**src/rtl/node_link_pkg.sv**
```systemverilog
// Shared types and constants for the node<->router byte-serial link.
package node_link_pkg;

    localparam int PKT_BYTES = 4;
    localparam int BYTE_W    = 8;

    typedef struct packed {
        logic [3:0]  source_id;
        logic [3:0]  dest_id;
        logic [23:0] data;
    } pkt_t;

    typedef enum logic [1:0] {
        TX_IDLE,
        TX_B1,
        TX_B2,
        TX_B3
    } tx_state_t;

    typedef enum logic [1:0] {
        RX_IDLE,
        RX_R1,
        RX_R2,
        RX_R3
    } rx_state_t;

    // First byte on the wire: source in the high nibble, destination in the low.
    function automatic logic [BYTE_W-1:0] hdr_byte(input pkt_t p);
        return {p.source_id, p.dest_id};
    endfunction

endpackage

```
**src/rtl/node_link_fifo.sv**
```systemverilog
// Packet FIFO for the TX queue; extra pointer MSB distinguishes full from empty.
module pkt_fifo
    import node_link_pkg::*;
#(
    parameter int DEPTH = 4
) (
    input  logic clk,
    input  logic rst_b,
    input  logic we,
    input  pkt_t wdata,
    input  logic re,
    output pkt_t rdata,
    output logic full,
    output logic empty
);

    localparam int AW = $clog2(DEPTH);

    logic [AW:0] wr_ptr;
    logic [AW:0] rd_ptr;
    pkt_t        mem [DEPTH];

    assign full  = (wr_ptr[AW] != rd_ptr[AW]) && (wr_ptr[AW-1:0] == rd_ptr[AW-1:0]);
    assign empty = (wr_ptr == rd_ptr);
    assign rdata = mem[rd_ptr[AW-1:0]];

    // Pointer update; writes into a full FIFO are ignored.
    always_ff @(posedge clk or posedge rst_b) begin
        // NOTE: reset is active-high here, so the sensitivity edge is posedge rst_b.
        if (rst_b) begin
            wr_ptr <= '0;
            rd_ptr <= '0;
        end else begin
            // NOTE: non-blocking assignments so every register samples pre-edge values.
            if (we && !full)
                wr_ptr <= wr_ptr + 1'b1;
            if (re && !empty)
                rd_ptr <= rd_ptr + 1'b1;
        end
    end

    // Storage write.
    always_ff @(posedge clk) begin
        // NOTE: storage is not reset; the pointers alone define which entries are valid.
        if (we && !full)
            mem[wr_ptr[AW-1:0]] <= wdata;
    end

endmodule

```
**src/rtl/node_link.sv**
```systemverilog
// Node-side link endpoint: queued TX serializer and RX deserializer with valid/ack.
module node_link
    import node_link_pkg::*;
#(
    parameter int NODEID   = 0,
    parameter int TX_DEPTH = 4
) (
    input  logic              clk,
    input  logic              rst_b,
    input  pkt_t              tx_pkt,
    input  logic              tx_valid,
    output logic              tx_ready,
    input  logic              free_in,
    output logic              put_out,
    output logic [BYTE_W-1:0] payload_out,
    input  logic              put_in,
    input  logic [BYTE_W-1:0] payload_in,
    output logic              free_out,
    output pkt_t              rx_pkt,
    output logic              rx_valid,
    input  logic              rx_ack,
    output logic              tx_busy
);

    localparam logic [3:0] NODE_ID4 = 4'(NODEID);

    // ---------------- TX path ----------------
    pkt_t      enq_pkt;
    pkt_t      head_pkt;
    logic      fifo_full;
    logic      fifo_empty;
    logic      deq;
    tx_state_t tx_state;
    tx_state_t tx_nxt;
    logic [23:0] tx_data;

    // Stamp this node's ID into every packet as it enters the queue.
    always_comb begin
        enq_pkt           = tx_pkt;
        enq_pkt.source_id = NODE_ID4;
    end

    assign tx_ready = !fifo_full;

    pkt_fifo #(.DEPTH(TX_DEPTH)) u_tx_fifo (
        .clk   (clk),
        .rst_b (rst_b),
        .we    (tx_valid && tx_ready),
        .wdata (enq_pkt),
        .re    (deq),
        .rdata (head_pkt),
        .full  (fifo_full),
        .empty (fifo_empty)
    );

    // TX next state and wire outputs; byte0 goes out in the same cycle as the dequeue.
    always_comb begin
        // NOTE: every output gets a default first so no path can infer a latch.
        tx_nxt      = tx_state;
        deq         = 1'b0;
        put_out     = 1'b0;
        payload_out = '0;
        tx_busy     = 1'b0;
        case (tx_state)
            TX_IDLE: begin
                if (!fifo_empty && free_in) begin
                    deq         = 1'b1;
                    put_out     = 1'b1;
                    payload_out = hdr_byte(head_pkt);
                    tx_busy     = 1'b1;
                    tx_nxt      = TX_B1;
                end
            end
            TX_B1: begin
                put_out     = 1'b1;
                payload_out = tx_data[23:16];
                tx_busy     = 1'b1;
                tx_nxt      = TX_B2;
            end
            TX_B2: begin
                put_out     = 1'b1;
                payload_out = tx_data[15:8];
                tx_busy     = 1'b1;
                tx_nxt      = TX_B3;
            end
            TX_B3: begin
                // IDLE re-checks the queue combinationally, so a waiting packet
                // starts on the very next cycle without a gap.
                put_out     = 1'b1;
                payload_out = tx_data[7:0];
                tx_busy     = 1'b1;
                tx_nxt      = TX_IDLE;
            end
            default: tx_nxt = TX_IDLE;
        endcase
    end

    // TX state register and payload holding register.
    always_ff @(posedge clk or posedge rst_b) begin
        if (rst_b) begin
            tx_state <= TX_IDLE;
            tx_data  <= '0;
        end else begin
            tx_state <= tx_nxt;
            if (deq)
                tx_data <= head_pkt.data;
        end
    end

    // ---------------- RX path ----------------
    rx_state_t   rx_state;
    rx_state_t   rx_nxt;
    logic        rx_done;
    logic [7:0]  rx_hdr;
    logic [7:0]  rx_hi;
    logic [7:0]  rx_mid;

    // RX next state; a gap mid-burst drops the partial packet.
    always_comb begin
        rx_nxt  = rx_state;
        rx_done = 1'b0;
        case (rx_state)
            RX_IDLE: if (put_in && free_out) rx_nxt = RX_R1;
            RX_R1:   rx_nxt = put_in ? RX_R2 : RX_IDLE;
            RX_R2:   rx_nxt = put_in ? RX_R3 : RX_IDLE;
            RX_R3: begin
                rx_done = put_in;
                rx_nxt  = RX_IDLE;
            end
            default: rx_nxt = RX_IDLE;
        endcase
    end

    // RX state, byte capture, holding register and registered free flag.
    always_ff @(posedge clk or posedge rst_b) begin
        if (rst_b) begin
            rx_state <= RX_IDLE;
            rx_hdr   <= '0;
            rx_hi    <= '0;
            rx_mid   <= '0;
            rx_pkt   <= '0;
            rx_valid <= 1'b0;
            free_out <= 1'b1;
        end else begin
            rx_state <= rx_nxt;
            free_out <= !rx_valid || rx_ack;
            case (rx_state)
                RX_IDLE: if (put_in && free_out) rx_hdr <= payload_in;
                RX_R1:   if (put_in) rx_hi  <= payload_in;
                RX_R2:   if (put_in) rx_mid <= payload_in;
                default: ;
            endcase
            if (rx_done) begin
                rx_pkt   <= {rx_hdr, rx_hi, rx_mid, payload_in};
                rx_valid <= 1'b1;
            end else if (rx_ack) begin
                rx_valid <= 1'b0;
            end
        end
    end

endmodule

```
**config.mk**
```make
export PLATFORM = ihp-sg13g2
export DESIGN_NAME = node_link
export DESIGN_NICKNAME = d
export VERILOG_FILES = /design/src/rtl/node_link_pkg.sv /design/src/rtl/node_link_fifo.sv /design/src/rtl/node_link.sv
export SDC_FILE = /design/constraint.sdc
export NUM_CORES = 1
export LEC_CHECK = 0
export BUFFER_PORTS_ARGS = -buffer_cell sg13g2_buf_4
export CAP_MARGIN = 20
export CORE_MARGIN = 24
export CORE_UTILIZATION = 55
export CTS_CLUSTER_DIAMETER = 100
export DETAILED_ROUTE_END_ITERATION = 8
export HOLD_SLACK_MARGIN = 0.12
export MAX_ROUTING_LAYER = Metal4
export PLACE_DENSITY = 0.77
export SYNTH_ARGS = -nofsm -noshare
export SYNTH_HDL_FRONTEND = slang
export SYNTH_HIERARCHICAL = 1
export SYNTH_SLANG_ARGS = --single-unit
```
**constraint.sdc**
```tcl
create_clock -name clk -period 3.6 [get_ports clk]
set_input_delay 0.72 -clock clk [delete_from_list [all_inputs] [get_ports clk]]
set_output_delay 0.72 -clock clk [all_outputs]
set_load 0.05 [all_outputs]
```
======== Yosys cells after proc, flatten, opt, wreduce, memory -nomap -nowiden ========
Memory sizes are Yosys's and may differ from the RTL's.
Index checks and enable logic that the tools add are counted.
cells by class
  $add $sub $neg .......................... 2
  equality and inequality tests ........... 11
  multiplexer cells ....................... 16
  reductions and logical operators ........ 17
operators by type and width
  operator             number
  $pmux 8 s4           1
  $pmux 2 s4           2
  $eq 2x2->1 const B   4
  $mux 2               4
  $mux 8               1
  $mux 1               7
  $add 3x1->3 const B  2
  $logic_and 1x1->1    6
  $reduce_and 2->1     3
  $eq 2x1->1 const B   2
  $logic_not 2->1      2
  $ne 2x2->1 const B   2
  $eq 3x3->1           1
  $logic_not 1->1      3
  $reduce_or 3->1      1
  $eq 2x2->1           1
  $pmux 1 s2           1
  $reduce_bool 2->1    1
  $logic_or 1x1->1     1
  $ne 1x1->1           1
word-level totals
  register bits after elaboration ......... 92
  bits in writable memories ............... 112
  input port bits ......................... 46
  output and inout bits ................... 45
  logic and storage cells ................. 60
  memories ................................ 1
memories
  name           depth  bits a word  rd ports  clocked after Yosys merged registers in  write ports  RTL line              source
  u_tx_fifo.mem  4      28           1         0                                        1            node_link_fifo.sv:21  pkt_t mem [DEPTH];

======== Depth between registers and ports, before layout ========
  word-level depth ........................ 7
  mapped depth ............................ 13
  mapped depth without buffers ............ 10

======== By module ========
The synthesis kept the hierarchy.
by module, submodules not included
  module     instances  cells an instance  area each (µm²)  seq. area each (µm²)
  pkt_fifo   1          355                10908.2          6564.5
  node_link  1          236                6424.5           4213.0

======== Worst setup path after synthesis ========
OpenSTA, ideal clock, no wires.
  kind .................................... input to output
  start ................................... input port free_in
  end ..................................... output port payload_out[0]
  arrival ................................. 1470 ps
  required time ........................... 2880 ps
  slack ................................... 1410 ps
  stages on the path ...................... 4
  path buffers ............................ 1
  path through ............................ nor2b_2 -> nand2_2 -> buf_4 -> o21ai_1
on the way
  longest elaborated chain between the ends .. 3
RTL lines
  what               RTL line         source
  start, declared    node_link.sv:13  input logic free_in,
  $logic_and 1x1->1  node_link.sv:66  if (!fifo_empty && free_in) begin
  $mux 8             node_link.sv:66
  $pmux 8 s4         node_link.sv:64  case (tx_state)
  end, declared      node_link.sv:15  output logic [BYTE_W-1:0] payload_out,
No other way between the ends.

==> flow_summary.json <==
{
  "cts_hold_buf": 0,
  "slew_violations": 0,
  "fin_area_um2": 20830,
  "drive_gt1_share_pct": 14.74,
  "finClkSkew_ns": 0.007341,
  "place.gp.congestion": 0.6419,
  "h-tree-depth": 2,
  "floorplan.initialDensity_pct": 56.28,
  "hold_depth": 1,
  "antenna_found_initial": 0,
  "hpwl_mm": 21.94,
  "clk_path_buf_depth": 3,
  "dr.pass1.iters": 4,
  "r2r_start": "u_tx_fifo/rd_ptr[1]",
  "r2r_end": "u_tx_fifo/mem[3][20]",
  "place_area_um2": 19440,
  "worst_pin_slew_ns": 0.5330,
  "clkTransAtPathRegs_ns": 0.03,
  "grt_usage_pct": 10.34,
  "post_drt_wl_per_cell_um": 32.76,
  "drt-total-wl_mm": 28.66,
  "synthToLayoutAreaGrowth_pct": 20.20,
  "synth_top_area_share_pct": 62.18,
  "p_leak_nw": 797.1,
  "synth_most_common_cell": "dfrbpq_1",
  "drv_fanout": 0,
  "peakVddDrop_mv": 3.385,
  "synth_ff_type": "dfrbpq_1",
  "yosysTopAreaCell": "dfrbpq_1",
  "cts_resized": 0,
  "syn_avg_cell_area_um2": 29.33,
  "cp.required_ns": 2.88,
  "ys_warn_count": 4,
  "numCtsBuffers": 33,
  "cts.sinks": 220,
  "fin_util_pct": 67.65,
  "via_per_inst": 6.017,
  "synth_cell_types": 31,
  "netlist_area_um2": 17330,
  "slew_headroom_pct": 78.74,
  "tns_ns": 0,
  "syn-instance-count": 591,
  "cts_tree": "built",
  "rows": 46,
  "grt_max_degree": 9,
  "cap_violations": 0,
  "ant_nets": 0,
  "clock_latency_ns": 0.30,
  "grt_first_pass_wirelength_mm": 44.36,
  "postCtsSetupBuffers": 0,
  "synth-seq-cells": 220,
  "worstHoldStart": "free_out",
  "clock.fmax_mhz": 383.6,
  "fillers": 1272,
  "rsz0062_at_grt": "no",
  "ff2ff_setup_slack_ns": 1.42,
  "end_kind": "output port",
  "die_w_um": 225.5,
  "setup_viol": 0,
  "vias": 5265,
  "rr_worst_depth": 8,
  "portBuffers": 86,
  "root_buffer": "buf_8",
  "drc": 0,
  "coreArea_um2": 30800,
  "total_power_mw": 10.22,
  "chipHeight_um": 225.5,
  "min_path_type": "register to register",
  "yosysSeqAreaShare_pct": 62.18,
  "boundaryPins": 91,
  "synth_common_cells": "dfrbpq_1, mux2_1, mux4_1, inv_1, o21ai_1",
  "grt_pass1_vias": 6002,
  "hold_violations": 0,
  "arrival_ns": 1.89,
  "tap_cells": 0,
  "gr-total-overflow": 0,
  "crit_type": "register to output port",
  "outcome": "complete, no violations",
  "yosys-top-cells-area": "dfrbpq_1, mux2_1, mux4_1, buf_16, buf_8",
  "die-area_um2": 50860,
  "fin_nets": 922,
  "fin_crit_ns": 2.607,
  "whs_endpoint": "rx_state[0]",
  "fin_crit_sh_pct": 72.42,
  "power_density_nw_per_um2": 490.3,
  "startpoint_type": "register",
  "drtIter0Drc": 173,
  "num_antenna_cells": 0,
  "critical_path_peak_fanout": 8
}
metrics by stage:
step	hold WS (ns)	worst slack [ns]	cells
final	0.2908	0.9929	875
after global routing	0.3121	0.8129	875
after CTS	0.2945	0.9347	875
after detailed placement	0.2687	1.191	841
after global placement	0.2805	1.219	841
after floorplan	0.2517	1.184	733
kinds of logic (layout without fill, tap and decap cells):
logic type / count (synthesis) / after routing / synth area share (%)
other cells: 2 / 144 / 0.08374
compound gates: 26 / 26 / 1.506
flops: 220 / 220 / 62.18
xor+xnor: 9 / 9 / 0.7537
simple gates: 35 / 35 / 1.916
mux: 248 / 248 / 29.65
buf+inv: 51 / 193 / 3.915
where the power goes:
group	switching [mW]	internal, mW
combinational	1.37	1.62
sequential	0.434	4.89
clock	0.667	1.23
layer usage:
layer   routed length [um]  GRT usage (%)  up-vias
Metal5                   0              -        -
Metal4                 185              0        0
Metal3               12640          11.80       32
Metal2               15830          18.82     2445
Metal1                   -              -     2788
cell type report:
type	count	area [um2]	area share (%)
inverter	16	87.09	0.4180
clock inverter	1	10.89	0.05225
multi-input combinational	318	5862	28.14
clock buffer	33	1388	6.662
tie	144	1045	5.016
timing repair buffer	143	1664	7.986
sequential	220	10780	51.73
cell usage in the layout (no fill, tap or decap), drive strengths merged, types with 2 or more instances in the layout:
cell type and instances:
xnor2 4, buf 176, tiehi 128, nor2 6
and2 2, xor2 5, a22oi 8, mux4 32
nor2b 5, nand2 8, or3 2, nand2b 4
tielo 16, o21ai 15, dfrbpq 220, or2 2
inv 17, a21oi 3, mux2 216, nand3 3
sequential cells by signal, summed over array words and instances, names as in the netlist:
signal	flops
u_tx_fifo/wr_ptr	3
rx_state	2
tx_data	24
u_tx_fifo/mem	128
rx_pkt	32
rx_valid	1
rx_mid	8
rx_hi	8
tx_state	2
rx_hdr	8
free_out	1
u_tx_fifo/rd_ptr	3
worst max-delay path by stage:
stage,slack [ns],startpoint,endpoint
after CTS,0.93,u_tx_fifo/rd_ptr[1],payload_out[7]
after floorplan,1.18,rst_b,free_out
final,0.99,u_tx_fifo/rd_ptr[1],payload_out[5]
after detailed placement,1.19,tx_valid,u_tx_fifo/mem[3][20]
after global routing,0.81,u_tx_fifo/rd_ptr[1],payload_out[4]
after global placement,1.22,tx_valid,u_tx_fifo/mem[3][29]
critical path: stages (launching register included):
cell,delay (ns)
dfrbpq_1,0.27
buf_1,0.27
buf_1,0.30
buf_1,0.25
mux4_1,0.16
inv_1,0.05
o21ai_1,0.12
buf_4,0.17
No activity file was read; power rests on OpenSTA's default activity.
